[config.mk]
export PLATFORM = ihp-sg13g2
export DESIGN_NAME = dmem_access_arbiter
export DESIGN_NICKNAME = d
export VERILOG_FILES = /design/src/rtl/dmem_access_arbiter.sv
export SDC_FILE = /design/constraint.sdc
export NUM_CORES = 1
export LEC_CHECK = 0
export BUFFER_PORTS_ARGS = -buffer_cell sg13g2_buf_2
export CORE_MARGIN = 20
export CORE_UTILIZATION = 50
export DETAILED_ROUTE_END_ITERATION = 7
export GPL_TIMING_DRIVEN = 0
export PLACE_DENSITY = 0.94
export SYNTH_ARGS = -nofsm -noshare
export SYNTH_HDL_FRONTEND = slang
export SYNTH_SLANG_ARGS = --single-unit
[constraint.sdc]
create_clock -name clk -period 1.4 [get_ports clk]
set_clock_uncertainty 0.2 [all_clocks]
set_input_delay 0.42 -clock clk [delete_from_list [all_inputs] [get_ports clk]]
set_output_delay 0.42 -clock clk [all_outputs]
set_load 0.03 [all_outputs]
[src/rtl/dmem_access_arbiter.sv]
// Two-port round-robin arbiter and access sequencer for the
// big-endian 32-bit data memory.
module dmem_access_arbiter #(
  parameter int ADDR_W      = 8,
  parameter int DATA_W      = 32,
  parameter int RD_LAT      = 1,
  parameter int ALIGN_CHECK = 1
) (
  input  logic              clk,
  input  logic              reset,
  input  logic              m0_req,
  input  logic              m0_we,
  input  logic [ADDR_W-1:0] m0_addr,
  input  logic [DATA_W-1:0] m0_wdata,
  output logic              m0_done,
  output logic              m0_err,
  output logic [DATA_W-1:0] m0_rdata,
  input  logic              m1_req,
  input  logic              m1_we,
  input  logic [ADDR_W-1:0] m1_addr,
  input  logic [DATA_W-1:0] m1_wdata,
  output logic              m1_done,
  output logic              m1_err,
  output logic [DATA_W-1:0] m1_rdata,
  output logic              mem_rd_en,
  output logic [ADDR_W-1:0] mem_rd_addr,
  input  logic [DATA_W-1:0] mem_rd_data,
  output logic              mem_wr_en,
  output logic [ADDR_W-1:0] mem_wr_addr,
  output logic [DATA_W-1:0] mem_wr_data,
  output logic              busy
);

  typedef enum logic [1:0] {
    S_IDLE, S_WRITE, S_READ, S_RESP
  } state_t;

  state_t r_state;
  state_t w_next;

  logic              r_rr;
  logic              r_port;
  logic              r_we;
  logic              r_err;
  logic [ADDR_W-1:0] r_addr;
  logic [DATA_W-1:0] r_wdata;
  logic [DATA_W-1:0] r_rdata0;
  logic [DATA_W-1:0] r_rdata1;
  logic [2:0]        r_cnt;

  logic              w_any;
  logic              w_gnt;
  logic              w_gwe;
  logic [ADDR_W-1:0] w_gaddr;
  logic [DATA_W-1:0] w_gwdata;
  logic              w_misal;
  logic              w_rd_last;

  // With both ports asking, r_rr decides; otherwise the lone requester wins.
  assign w_any    = m0_req | m1_req;
  assign w_gnt    = (m0_req & m1_req) ? r_rr : m1_req;
  assign w_gwe    = w_gnt ? m1_we    : m0_we;
  assign w_gaddr  = w_gnt ? m1_addr  : m0_addr;
  assign w_gwdata = w_gnt ? m1_wdata : m0_wdata;
  assign w_misal  = (ALIGN_CHECK != 0) && (w_gaddr[1:0] != 2'b00);
  assign w_rd_last = (r_cnt == 3'(RD_LAT - 1));

  always_comb begin
    w_next = r_state;
    unique case (r_state)
      S_IDLE: begin
        if (w_any) begin
          if (w_misal)    w_next = S_RESP;
          else if (w_gwe) w_next = S_WRITE;
          else            w_next = S_READ;
        end
      end
      S_WRITE: w_next = S_RESP;
      S_READ:  if (w_rd_last) w_next = S_RESP;
      S_RESP:  w_next = S_IDLE;
      default: w_next = S_IDLE;
    endcase
  end

  always_ff @(posedge clk) begin
    if (reset) begin
      r_state  <= S_IDLE;
      r_rr     <= 1'b0;
      r_port   <= 1'b0;
      r_we     <= 1'b0;
      r_err    <= 1'b0;
      r_addr   <= '0;
      r_wdata  <= '0;
      r_rdata0 <= '0;
      r_rdata1 <= '0;
      r_cnt    <= '0;
    end else begin
      r_state <= w_next;
      unique case (r_state)
        S_IDLE: begin
          if (w_any) begin
            r_rr    <= ~w_gnt;
            r_port  <= w_gnt;
            r_we    <= w_gwe;
            r_err   <= w_misal;
            r_addr  <= w_gaddr;
            r_wdata <= w_gwdata;
            r_cnt   <= '0;
          end
        end
        S_READ: begin
          r_cnt <= r_cnt + 3'd1;
          if (w_rd_last) begin
            if (r_port) r_rdata1 <= mem_rd_data;
            else        r_rdata0 <= mem_rd_data;
          end
        end
        default: ;
      endcase
    end
  end

  // Enables are gated by reset so an abort never reaches the memory.
  assign mem_wr_en   = (r_state == S_WRITE) && !reset;
  assign mem_wr_addr = r_addr;
  assign mem_wr_data = r_wdata;
  assign mem_rd_en   = (r_state == S_READ) && !reset;
  assign mem_rd_addr = r_addr;

  assign m0_done  = (r_state == S_RESP) && !r_port;
  assign m1_done  = (r_state == S_RESP) &&  r_port;
  assign m0_err   = m0_done && r_err;
  assign m1_err   = m1_done && r_err;
  assign m0_rdata = r_rdata0;
  assign m1_rdata = r_rdata1;
  assign busy     = (r_state != S_IDLE);

endmodule
Word-level counts from Yosys, hierarchy flattened
Cells that the tools add are included.
{ "totals": {"regBits": 112, "output_inout_bits": 119} }
{ "op_classes": {"n_addsub": 1, "n_eq_ne": 5, "n_mux": 11, "bitwise_logic": 4, "n_reduce_logical": 18} }
{ "ops": {"columns": ["operator", "count"], "rows": [
  ["$mux W32", 1],
  ["$mux W2", 4],
  ["$mux W8", 1],
  ["$pmux W2 S4", 1],
  ["$logic_and A1 B1 Y1", 6],
  ["$pmux W3 S2", 1],
  ["$reduce_and A2 Y1", 3],
  ["$reduce_and A3 Y1", 2],
  ["$reduce_bool A2 Y1", 3],
  ["$eq A2 B2 Y1 const B", 2],
  ["$ne A2 B2 Y1 const B", 2],
  ["$add A3 B1 Y3 const B", 1],
  ["$logic_not A3 Y1", 1],
  ["$mux W3", 1],
  ["$eq A2 B1 Y1 const B", 1],
  ["$logic_not A1 Y1", 2],
  ["$logic_not A2 Y1", 1],
  ["$mux W1", 2],
  ["$not A1 Y1", 2],
  ["$and A1 B1 Y1", 1],
  ["$or A1 B1 Y1", 1]
]} }

Logic depth before layout (Yosys ltp)
Gate-level depths: netlist of the first run.
{ "depth": {"ltp_word": 7, "ltp_mapped": 8, "mapped_depth_nobuf": 5} }

Worst setup path before layout of the first run
Ideal clock, no wire load.
{ "synth_timing": {"kind": "input -> output", "start": "input reset", "end": "output mem_wr_en", "arrival_time_ps": 823, "t_required_ps": 780, "setup_slack_ps": -43, "path_stages": 3, "n_path_buf": 1, "path_cell_list": "buf_2 inv_1 and3_1"} }
{ "synth_between": {"elab_chain_len": 2} }
{ "synth_rtl": {"columns": ["element", "line_no", "rtl"], "rows": [
  ["start, declared", "10", "input logic reset,"],
  ["$logic_not A1 Y1", "124", "assign mem_wr_en = (r_state == S_WRITE) && !reset;"],
  ["$logic_and A1 B1 Y1", "124", null],
  ["end, declared", "28", "output logic mem_wr_en,"]
]} }
Every way passes these cells.

Worst setup path after layout of the first run
{ "layout_timing": {"start": "register r_port", "end": "output m0_err"} }
{ "layout_between": {"elab_chain_len": 3} }
{ "layout_rtl": {"columns": ["element", "line_no", "rtl"], "rows": [
  ["start, declared", "42", "logic r_port;"],
  ["start signal, assigned", "103", "r_port <= w_gnt;"],
  ["$logic_not A1 Y1", "130", "assign m0_done = (r_state == S_RESP) && !r_port;"],
  ["$logic_and A1 B1 Y1", "130", null],
  ["$logic_and A1 B1 Y1", "132", "assign m0_err = m0_done && r_err;"],
  ["end, declared", "16", "output logic m0_err,"]
]} }
Every way passes these cells.

==> results of run 1 <==
==> through the flow <==
step	power [W]	TNS [ns]	setup slack (ns)	std cells	util, %
detailed placement	0.00594	-31.36	-0.570	922	68.1
global placement	0.00587	-6.26	-0.225	886	66.8
finish	0.00886	-0.904	-0.157	978	78.4
floorplan	0.00545	-0.0285	-0.0285	652	-
global route	0.00910	-2.68	-0.205	978	78.4
CTS	0.00865	-0.823	-0.146	957	74.4
==> worst max-delay path by stage <==
stage               startpoint             end  slack [ns]  cells after the start
floorplan                reset       mem_wr_en       -0.03                      3
global placement         reset       mem_wr_en       -0.23                      4
detailed placement  r_state[0]  mem_rd_addr[3]       -0.57                     11
CTS                 r_state[0]          m1_err       -0.15                      4
global route            r_port          m0_err       -0.21                      5
finish                  r_port          m0_err       -0.16                      5
==> worst reg2reg max path, delay by kind of cell (launching register included) <==
family | cells | stage delay [ns]
AO/OA/AOI/OAI | 1 | 0.07
buffers and inverters | 6 | 0.49
AND/OR/NAND/NOR | 3 | 0.32
flip-flops | 1 | 0.21
==> layout by cell type, fill, tap and decap left out, drive strengths merged <==
master	Yosys	final
buf	53	379
nand2	172	172
a21oi	113	113
tiehi	1	112
dfrbpq	112	112
a22oi	38	38
nor2	8	8
and3	8	8
o21ai	7	7
nand3	5	5
and2	5	5
inv	4	4
nor3	3	3
nand2b	2	2
mux2	2	2
nor2b	2	2
or3	1	1
nor4	1	1
nand3b	1	1
a221oi	1	1
a21o	1	1
or2	1	1
==> where the power goes <==
part / internal, W / switching [W]
Clock: 0.00171 / 0.000890
Combinational: 0.000728 / 0.000835
Sequential: 0.00461 / 0.0000859
==> cells by family after synthesis <==
kind of cell	Yosys count	share of synthesized area [%]
and+or+nand+nor	209	18.2
muxes	2	0.374
AOI/OAI and AO/OA	160	17.4
other	1	0.0747
DFF	112	56.5
buffers and inverters	57	7.40
==> timing repair <==
action,4_1_cts,5_1_grt
setup endpoints to repair,105,94
pin swaps,11,17
setup buffers,21,21
hold buffers,0,0
resized for setup,74,74
==> layer usage <==
layer | up-vias | wire length, um
Metal2 | 2548 | 15200
Metal3 | 182 | 13400
Metal1 | 2679 | -
Metal4 | 0 | 1030
Metal5 | - | 0
==> cell usage after synthesis, types with 3 or more instances <==
master	count	area share (%)
inv_1	4	0.22
a22oi_1	38	4.2
nor3_1	3	0.28
buf_2	15	1.4
dfrbpq_1	112	57
buf_8	11	2.7
nor2_1	6	0.45
buf_4	4	0.60
and3_1	7	0.92
and2_1	5	0.47
a21oi_1	83	7.8
o21ai_1	7	0.65
nand2_2	39	4.4
nand2_1	133	9.9
nand3_1	5	0.47
a21oi_2	30	4.5
buf_1	21	1.6
==> area by class of cell <==
class                   instances  area, um2
multi-input cells             371       3590
fillers                       709       4100
clock buffers                  17        749
flip-flops and latches        112       5490
plain buffers                  50        802
inverters                       4       32.7
repair buffers                312       3370
tie cells                     112        813
==> sequential cells by signal, indices dropped and copies added, names as in the netlist <==
register and cells:
r_port 1, mem_rd_addr 8, mem_wr_data 32, m1_rdata 32, r_err 1, r_state 2
r_rr 1, m0_rdata 32, r_cnt 3
==> run summary, run 1 <==
The clock net in this run drives a total of 112 sinks. 0 antenna diodes ended up in the layout. The final estimated routing congestion in global placement came out at 0.648. For this configuration, the core starts out at a cell density of 51.3%.

Across all layers, the routed design uses 5409 vias. In this run the static leakage power is 405 nW. The chip width works out to 179 um. From bottom edge to top edge, the die measures 179 um.

Setup repair after global routing could not meet its margin everywhere. The worst path needs 1.56 ns of the cycle, external delays included. The run gives 0 as the initial antenna violation count. The CTS buffer count came out at 17.

Number of pins with negative max-slew slack in the final report: 0. For the full die area, the log shows 32200 um2. The largest incremental delay on the critical path came out at 0.18 ns.

Class of the most critical hold timing path: input port to flip-flop. The highest fanout seen on the critical path works out to 5. In the synthesized netlist the dominant register cell turns out to be dfrbpq_1. The number of cells on the worst reg-to-reg path is 10.

For this block, the routed nets add up to 29.6 mm of wire. The maximum VDD drop was 0.0105 V; the total power divided by cell area was 597 nW/um2. The first global-routing pass estimated 39.4 mm of wire. After layout, the worst path uses 111% of the clock period. In this run the number of H-tree levels came out at 4. The logs give -0.157 ns for the worst setup slack after layout and 5400 for the number of global-route vias before repair. Grouping stages by cell kind, the critical path spends the most delay in buffers and inverters. The buffers plus inverters on the worst setup path is 3.

The wire-length estimate of the detail-placed layout is 21.6 mm. For this run, global-route usage on Metal4 was measured as 0.0426%. STA classifies the critical path endpoint as an output port. The logs give 1 for the yosys synthesis warning count and 0.0915 ns for the worst hold slack. The worst setup path is launched from a flip-flop.

Global routing consumed, over all layers together, 11.2% of the routing resources. The flow ran to the end, but the final reports show violations. The number of max-cap violations came out at 0. After clock tree synthesis, the clock-pin slew on the worst setup and hold paths is 0.03 ns.

For this run, global-route usage on Metal3 was measured as 18.8%. After detailed routing, the average wire length per cell comes to 30.2 um. The mean instance size in the synthesized netlist came out at 18.0 um2. The share of the yosys chip area belonging to registers was 56.5%; the number of nets in the layout was 1098.

The setup path with the least slack is of type flip-flop to output port. For the count of nets left with antenna violations after detail routing, the log shows 0. The worst hold path terminates at mem_rd_addr[2]. From synthesis to final layout, the design area changed by 52.8%. In this run the critical register-to-register path is launched from r_state[1].

Row generation in the floorplan step produced 36 rows. The tools report the final count of hold timing violations as 0. Number of setup violations in the final report: 14. The tools report the number of library cell types mapped by synthesis as 31. The final reports fail on max-fanout violations, negative setup slack.

The layer with the highest usage was Metal2. Traced cell by cell, the critical path runs through buf_8 > buf_1 > nor2_2 > and2_2 > buf_8. After routing the design area is 14800 um2.

The logs give 12900 um2 for the placed instance area and 0.78 ns for the required time at the endpoint of the critical path. The fraction of final layout cells sized beyond drive strength 1 is 43.3%, and the synthesized instance count is 541. For the worst-skew pair, the clock arrives at the later sink with an insertion delay of 0.29 ns. The run gives 1 as the max-fanout violation count. Clock root buffer: buf_8. The number of cells on the worst hold path works out to 3. The tools report the timing-limited maximum frequency as 642 MHz.

The pre-antenna-repair detailed-routing pass consisted of 5 iterations. The pin count of the biggest net entering global routing was 17; the relative slew slack was 90.2%. The tools report the global route total overflow as 0. For the pin with the worst max-slew slack, the measured transition is 0.247 ns. TritonCTS built the clock tree. The synthesized flop and latch total was 112; the ratio of routed vias to standard cells was 5.53.

237 I/O pins were placed. For the slack of the worst reg-to-reg path, the log shows -0.03 ns. Among the stages of the critical path, the cell type that occurs most often is buf_8. The core region is 18900 um2. The critical path arrival was 0.94 ns. For the maximum count of clock buffers along a single path, the log shows 2. For this run, design rule violations remaining after detail routing come to 0.

For the number of tap cells inserted, the log shows 0. The count of input and output buffers came out at 234. In this run the most critical hold path is launched from m1_addr[2]. Cell with the biggest individual delay on the critical path: dfrbpq_1. The first routing iteration left 305 violations. The routing usage on Metal2 came out at 26.9%. The worst register-to-register path ends at mem_wr_data[30]. After synthesis the cells add up to 9710 um2.
Power figures use the tool's default switching activity.
==> run 2: changes to the inputs <==
--- a/config.mk
+++ b/config.mk
@@ -10,7 +10,7 @@
 export CORE_UTILIZATION = 50
 export DETAILED_ROUTE_END_ITERATION = 7
 export GPL_TIMING_DRIVEN = 0
-export PLACE_DENSITY = 0.94
+export PLACE_DENSITY = 0.92
 export SYNTH_ARGS = -nofsm -noshare
 export SYNTH_HDL_FRONTEND = slang
 export SYNTH_SLANG_ARGS = --single-unit
==> run summary, run 2 (synthesis results as in run 1) <==
The run finished, with violations left. Failing checks: max-fanout violations, negative setup slack (unchanged). Worst setup slack after layout: -0.165 ns (was -0.157 ns). The setup total negative slack is -1.67 ns (was -0.904 ns), and the buffers plus inverters on the worst setup path is 1 (was 3).

For the initial core utilization, the log shows 51.3% (unchanged). For the timing-limited maximum frequency, the log shows 639 MHz (was 642 MHz). The count of input and output buffers was 234 (unchanged); the clock latency on the worst-skew pair was 0.29 ns (about the same). The tools report the startpoint kind of the worst setup timing path as a flip-flop (unchanged). Top library cells by usage in the layout, fill and taps aside: 242 x buf_2, 127 x nand2_2, 112 x tiehi, 109 x dfrbpq_1, 67 x a21oi_2 (was 244 x buf_2, 123 x nand2_1, 112 x tiehi, 110 x dfrbpq_1, 75 x a21oi_1). The relative slew slack is 88.3% (was 90.2%), and the DRC violation count after routing is 0 (unchanged).

The cell with the biggest individual delay on the critical path is dfrbpq_2 (was dfrbpq_1). Clock root buffer: buf_8 (unchanged). Fraction of final layout cells sized beyond drive strength 1: 54.8% (was 43.3%).

The number of nets in the layout was 1108 (was 1098). The ratio of routed vias to standard cells works out to 5.78 (was 5.53). The required time at the endpoint of the critical path was 0.78 ns (about the same). The run gives 17.0 mm (was 15.2 mm) as the detailed-routing wirelength on Metal2.

The logs give 52 (was 14) for the number of setup violations in the final report and 0 (unchanged) for the count of nets left with antenna violations after detail routing. The number of tap cells inserted is 0 (unchanged), and the overall global routing resource usage is 11.4% (was 11.2%). The sequential share of power was 51.7% (was 53.0%).

The full die area is 32200 um2 (unchanged). The pre-CTS setup slack is -0.593 ns (was -0.570 ns), and the number of inserted diodes is 0 (unchanged). The total power divided by cell area was 571 nW/um2 (was 597 nW/um2). Highest fanout seen on the critical path: 8 (was 5). Most common cell after layout, fill and taps aside: buf_2 (unchanged). The max-fanout violation count was 1 (unchanged); the total length of routed Metal4 wires was 1.72 mm (was 1.03 mm).

For the number of optimization iterations in the first detailed-route pass, the log shows 5 (unchanged). The maximum level of the CTS H-tree is 4 (unchanged), and the detail-routed net length per standard cell is 33.0 um (was 30.2 um). The logs give 0 (unchanged) for the global route total overflow and 2 (unchanged) for the maximum count of clock buffers along a single path. For the number of max-cap violations, the log shows 0 (unchanged).

For the final estimated routing congestion in global placement, the log shows 0.628 (was 0.648). The clock net sink count is 112 (unchanged). The reported net switching power was 0.00191 W (was 0.00181 W).

The die outline height works out to 179 um (unchanged). The critical path's top delay family was simple AND/OR/NAND/NOR gates (was buffers and inverters). The post-route fraction of the period consumed by the critical path was 112% (was 111%). The total routed wirelength was 32.6 mm (was 29.6 mm).

The logic gate share of total power is 19.8% (was 17.6%). The top-level port count was 237 (unchanged). TritonCTS built the clock tree.

The post-synthesis to final-layout area growth is 64.6% (was 52.8%). Number of global-route vias before repair: 5359 (was 5400). The minimum clock period was 1.57 ns (was 1.56 ns); the clock slew seen by the registers of the worst setup and hold paths was 0.03 ns (about the same). The tools report the endpoint class of the critical path as an output port (unchanged).

For the number of pins with negative max-slew slack in the final report, the log shows 0 (unchanged). Cell breakdown of the critical path: nand2_2 > nor2_2 > and2_1 > buf_8 (was buf_8 > buf_1 > nor2_2 > and2_2 > buf_8). The worst-margin pin slew is 0.293 ns (was 0.247 ns), and the starting DRC count in detailed routing is 386 (was 305). The tools report the final count of hold timing violations as 0 (unchanged).

Class of the most critical hold timing path: flip-flop to flip-flop (was input port to flip-flop). The maximum VDD drop is 0.0214 V (was 0.0105 V). Setup repair after global routing could not meet its margin everywhere.

The routed length on Metal3 came out at 13.9 mm (was 13.4 mm). The half-perimeter wire length after detailed placement was 21.1 mm (was 21.6 mm); the initial antenna violation count was 0 (unchanged). The largest incremental delay on the critical path was 0.23 ns (was 0.18 ns). The global-route wire length before repair was 40.0 mm (was 39.4 mm).

The total via count in the routed design was 5711 (was 5409); the leakage component of the power was 365 nW (was 405 nW). The chip width works out to 179 um (unchanged). The pin count of the biggest net entering global routing came out at 17 (unchanged).

Row count: 36 (unchanged). The tools report the relative contribution of the clock network to total power as 28.5% (was 29.4%). The critical path arrival is 0.95 ns (was 0.94 ns).

The critical setup path kind was flip-flop to output port (unchanged). The net switching share of the total power was 21.0% (was 20.4%); the internal power was 0.00721 W (was 0.00705 W). For the area of the placeable core, the log shows 18900 um2 (unchanged). The CTS buffer count is 17 (unchanged).
## run 2: cell types whose count changed in the layout (fill, tap and decap cells not counted), sizes merged
| cell | delta |
|---|---|
| buf | +10 |
## run 2: metrics by stage
step	std cells	hold WS, ns	power, W	area (um2)	util (%)
finish	988	0.0936	0.00913	16000	84.4
global route	988	0.0787	0.00937	16000	84.4
CTS	970	0.0808	0.00874	14500	76.8
detailed placement	922	0.0886	0.00593	12900	68.1
global placement	886	0.0845	0.00586	12600	66.8
floorplan	652	0.0741	0.00545	10500	-
## run 2: final timing paths
check | start | slack [ns] | cells after the start | to
max | r_state[0] | -0.17 | 4 | m0_err
min | m1_rdata[28] | 0.09 | 2 | m1_rdata[28]
max reg2reg | r_state[0] | -0.05 | 10 | mem_rd_addr[2]
min reg2reg | m1_rdata[28] | 0.09 | 2 | m1_rdata[28]
## run 2: timing repair
action | CTS | global route
gates resized for setup | 100 | 196
pin swaps | 50 | 98
endpoints found under the setup margin | 106 | 101
hold buffers | 0 | 0
setup buffers | 35 | 31
## run 2: worst min-delay path, stage by stage, from the launching register on
cell	delay [ns]
dfrbpq_1	0.18
nand2_2	0.03
a21oi_2	0.04
## run 2: area by class of cell
cell class	instances	area, um2
multi-input combinational	371	4030
tie	112	813
timing repair buffer	324	3940
sequential	112	5490
inverter	4	29.0
buffer	48	934
fill	598	2960
clock buffer	17	749
## run 2: power groups by stage
stage	Clock (W)	Combinational (W)	Sequential, W
floorplan	0	0.000564	0.00488
global placement	0	0.00114	0.00472
detailed placement	0	0.00120	0.00473
CTS	0.00261	0.00144	0.00469
global route	0.00274	0.00190	0.00473
finish	0.00260	0.00181	0.00472
## run 2: layer usage
metal	track usage (%)	part of all wire [%]	up-vias
Metal1	-	-	2704
Metal2	28.1	52	2740
Metal3	18.4	43	265
Metal4	0	5.3	2
Metal5	0	0.021	-
==> run 3: changes to the inputs <==
--- a/config.mk
+++ b/config.mk
@@ -10,6 +10,7 @@
 export CORE_UTILIZATION = 50
 export DETAILED_ROUTE_END_ITERATION = 7
 export GPL_TIMING_DRIVEN = 0
+export MAX_ROUTING_LAYER = Metal4
 export PLACE_DENSITY = 0.92
 export SYNTH_ARGS = -nofsm -noshare
 export SYNTH_HDL_FRONTEND = slang
==> run summary, run 3 (synthesis results as in run 1) <==
The total via count in the routed design was 5749 (was 5711); the global-route wire length before repair was 40.1 mm (was 40.0 mm). The logs give 2 (unchanged) for the maximum count of clock buffers along a single path and 0 (unchanged) for the number of pins with negative max-slew slack in the final report. The run gives 0 (unchanged) as the count of nets left with antenna violations after detail routing. The run gives 0 (unchanged) as the DRC violation count after routing.

For the routed length on Metal3, the log shows 14.0 mm (was 13.9 mm). The leakage component of the power was 374 nW (was 365 nW); the global route total overflow was 0 (unchanged). The minimum clock period was 1.55 ns (was 1.57 ns).

For the required time at the endpoint of the critical path, the log shows 0.78 ns (about the same). The run gives 0 (unchanged) as the number of max-cap violations. Most common cell after layout, fill and taps aside: buf_2 (unchanged). The tools report the destination of the critical timing path as m0_err (unchanged). The final estimated routing congestion in global placement was 0.791 (was 0.628); the maximum VDD drop was 0.0173 V (was 0.0214 V). Setup repair after global routing could not meet its margin everywhere. The count of input and output buffers works out to 234 (unchanged). The logic depth of the worst register-to-register path came out at 10 (unchanged). Chip width: 179 um (unchanged). The placed instance area came out at 12900 um2 (unchanged). The cell with the biggest individual delay on the critical path was dfrbpq_2 (unchanged). The highest fanout seen on the critical path works out to 8 (unchanged). The overall global routing resource usage was 15.8% (was 11.4%).

The max-fanout violation count is 1 (unchanged), and the worst setup slack after layout is -0.153 ns (was -0.165 ns). Top library cells by usage in the layout, fill and taps aside: 242 x buf_2, 126 x nand2_2, 112 x tiehi, 109 x dfrbpq_1, 68 x a21oi_2 (was 242 x buf_2, 127 x nand2_2, 112 x tiehi, 109 x dfrbpq_1, 67 x a21oi_2). The run gives 0 (unchanged) as the number of tap cells inserted. For the number of inserted diodes, the log shows 0 (unchanged). The run gives 0 (unchanged) as the initial antenna violation count. The flow ran to the end, but the final reports show violations. Failing checks: max-fanout violations, negative setup slack (unchanged).

The pin count of the biggest net entering global routing is 17 (unchanged). The top layer used by detailed routing is Metal4 (was Metal5). The final design instance area without fill was 16100 um2 (was 16000 um2); the fraction of final layout cells sized beyond drive strength 1 was 54.8% (unchanged).

The slack of the worst reg-to-reg path was -0.04 ns (was -0.05 ns). Timing startpoint of the critical path: r_state[0] (unchanged). The timing-limited maximum frequency was 644 MHz (was 639 MHz). The tools report the endpoint class of the critical path as an output port (unchanged).

The clock latency on the worst-skew pair was 0.29 ns (about the same). The worst-margin pin slew is 0.279 ns (was 0.293 ns). The total length of routed Metal4 wires is 1.63 mm (was 1.72 mm), and the initial core utilization is 51.3% (unchanged). The logs give 50 (was 52) for the number of setup violations in the final report and 112 (unchanged) for the clock net sink count. The launch point of the worst reg-to-reg path is r_state[0] (unchanged).

The number of optimization iterations in the first detailed-route pass was 4 (was 5); the critical path arrival was 0.93 ns (was 0.95 ns). The startpoint kind of the worst setup timing path was a flip-flop (unchanged). TritonCTS built the clock tree. The area of the placeable core came out at 18900 um2 (unchanged).

The number of global-route vias before repair is 5426 (was 5359). The run gives 0 (unchanged) as the final count of hold timing violations. The largest incremental delay on the critical path works out to 0.23 ns (about the same). The ratio of routed vias to standard cells was 5.82 (was 5.78); the starting DRC count in detailed routing was 472 (was 386).

For the detailed-routing wirelength on Metal2, the log shows 17.4 mm (was 17.0 mm). The number of nets in the layout was 1108 (unchanged); the maximum level of the CTS H-tree was 4 (unchanged). The clock slew seen by the registers of the worst setup and hold paths was 0.03 ns (about the same). The tools report the total power consumption of the routed design as 0.00915 W (was 0.00913 W). The relative slew slack was 88.9% (was 88.3%).

The CTS buffer count is 17 (unchanged). The total power divided by cell area was 570 nW/um2 (was 571 nW/um2). Critical register-to-register path endpoint: mem_rd_addr[2] (unchanged). The class of the most critical hold timing path was flip-flop to flip-flop (unchanged). The full die area came out at 32200 um2 (unchanged). The tools report the pre-CTS setup slack as -0.593 ns (unchanged). Cell breakdown of the critical path: nand2_2 > nor2_2 > and2_1 > buf_8 (unchanged). The run gives 550 (was 598) as the fill cell total of the finished layout. The post-synthesis to final-layout area growth came out at 65.3% (was 64.6%). The die outline height works out to 179 um (unchanged). The post-route fraction of the period consumed by the critical path is 111% (was 112%), and the half-perimeter wire length after detailed placement is 21.1 mm (unchanged). The run gives 36 (unchanged) as the row count. The critical setup path kind is flip-flop to output port (unchanged).

The run gives 33.0 mm (was 32.6 mm) as the total routed wirelength. The tools report the top-level port count as 237 (unchanged). The tools report the clock root buffer as buf_8 (unchanged). The detail-routed net length per standard cell works out to 33.4 um (was 33.0 um).
[run 3: final cells by class]
| class | count | area (um2) | area share, % |
|---|---|---|---|
| plain buffers | 47 | 985 | 6.14 |
| clock buffers | 17 | 749 | 4.67 |
| inverters | 4 | 29.0 | 0.181 |
| multi-input cells | 371 | 4030 | 25.1 |
| flip-flops and latches | 112 | 5490 | 34.2 |
| tie cells | 112 | 813 | 5.06 |
| repair buffers | 325 | 3950 | 24.6 |
[run 3: stage by stage]
step | util (%) | std cells | TNS, ns | hold slack (ns)
after CTS | 76.8 | 970 | -1.68 | 0.0808
after global routing | 84.7 | 988 | -6.63 | 0.0777
after global placement | 66.8 | 886 | -6.71 | 0.0845
final | 84.7 | 988 | -1.45 | 0.0929
after floorplan | - | 652 | -0.0285 | 0.0741
after detailed placement | 68.1 | 922 | -31.61 | 0.0886
[run 3: what timing repair did]
item	4_1_cts	5_1_grt
setup endpoints to repair	106	101
hold buffers	0	0
setup buffers	35	32
gates cloned	0	0
pin swaps	50	97
resized for setup	100	198
[run 3: worst max-delay path, delay by kind of cell (launching register included)]
kind	cells	cell delay, ns
buf+inv	1	0.10
flops	1	0.23
simple gates	3	0.31
[run 3: layer usage]
layer,GRT usage (%),vias up
Metal3,18.5,254
Metal2,28.1,2784
Metal4,0,0
Metal1,-,2711
Metal5,-,-
[run 3: where the power goes]
part	switching, W	total (W)	internal, W
Combinational	0.000925	0.00181	0.000889
Sequential	0.000105	0.00472	0.00461
Clock	0.000906	0.00262	0.00171
[run 3: how the worst min path moves through the flow]
stage / startpoint / slack (ns) / depth (start not counted) / endpoint
floorplan: r_rr / 0.07 / 2 / r_rr
global placement: m1_rdata[26] / 0.08 / 2 / m1_rdata[26]
detailed placement: m0_rdata[25] / 0.09 / 2 / m0_rdata[25]
CTS: mem_rd_data[21] / 0.08 / 3 / m0_rdata[21]
global route: m1_wdata[4] / 0.08 / 3 / mem_wr_data[4]
finish: m0_rdata[11] / 0.09 / 2 / m0_rdata[11]
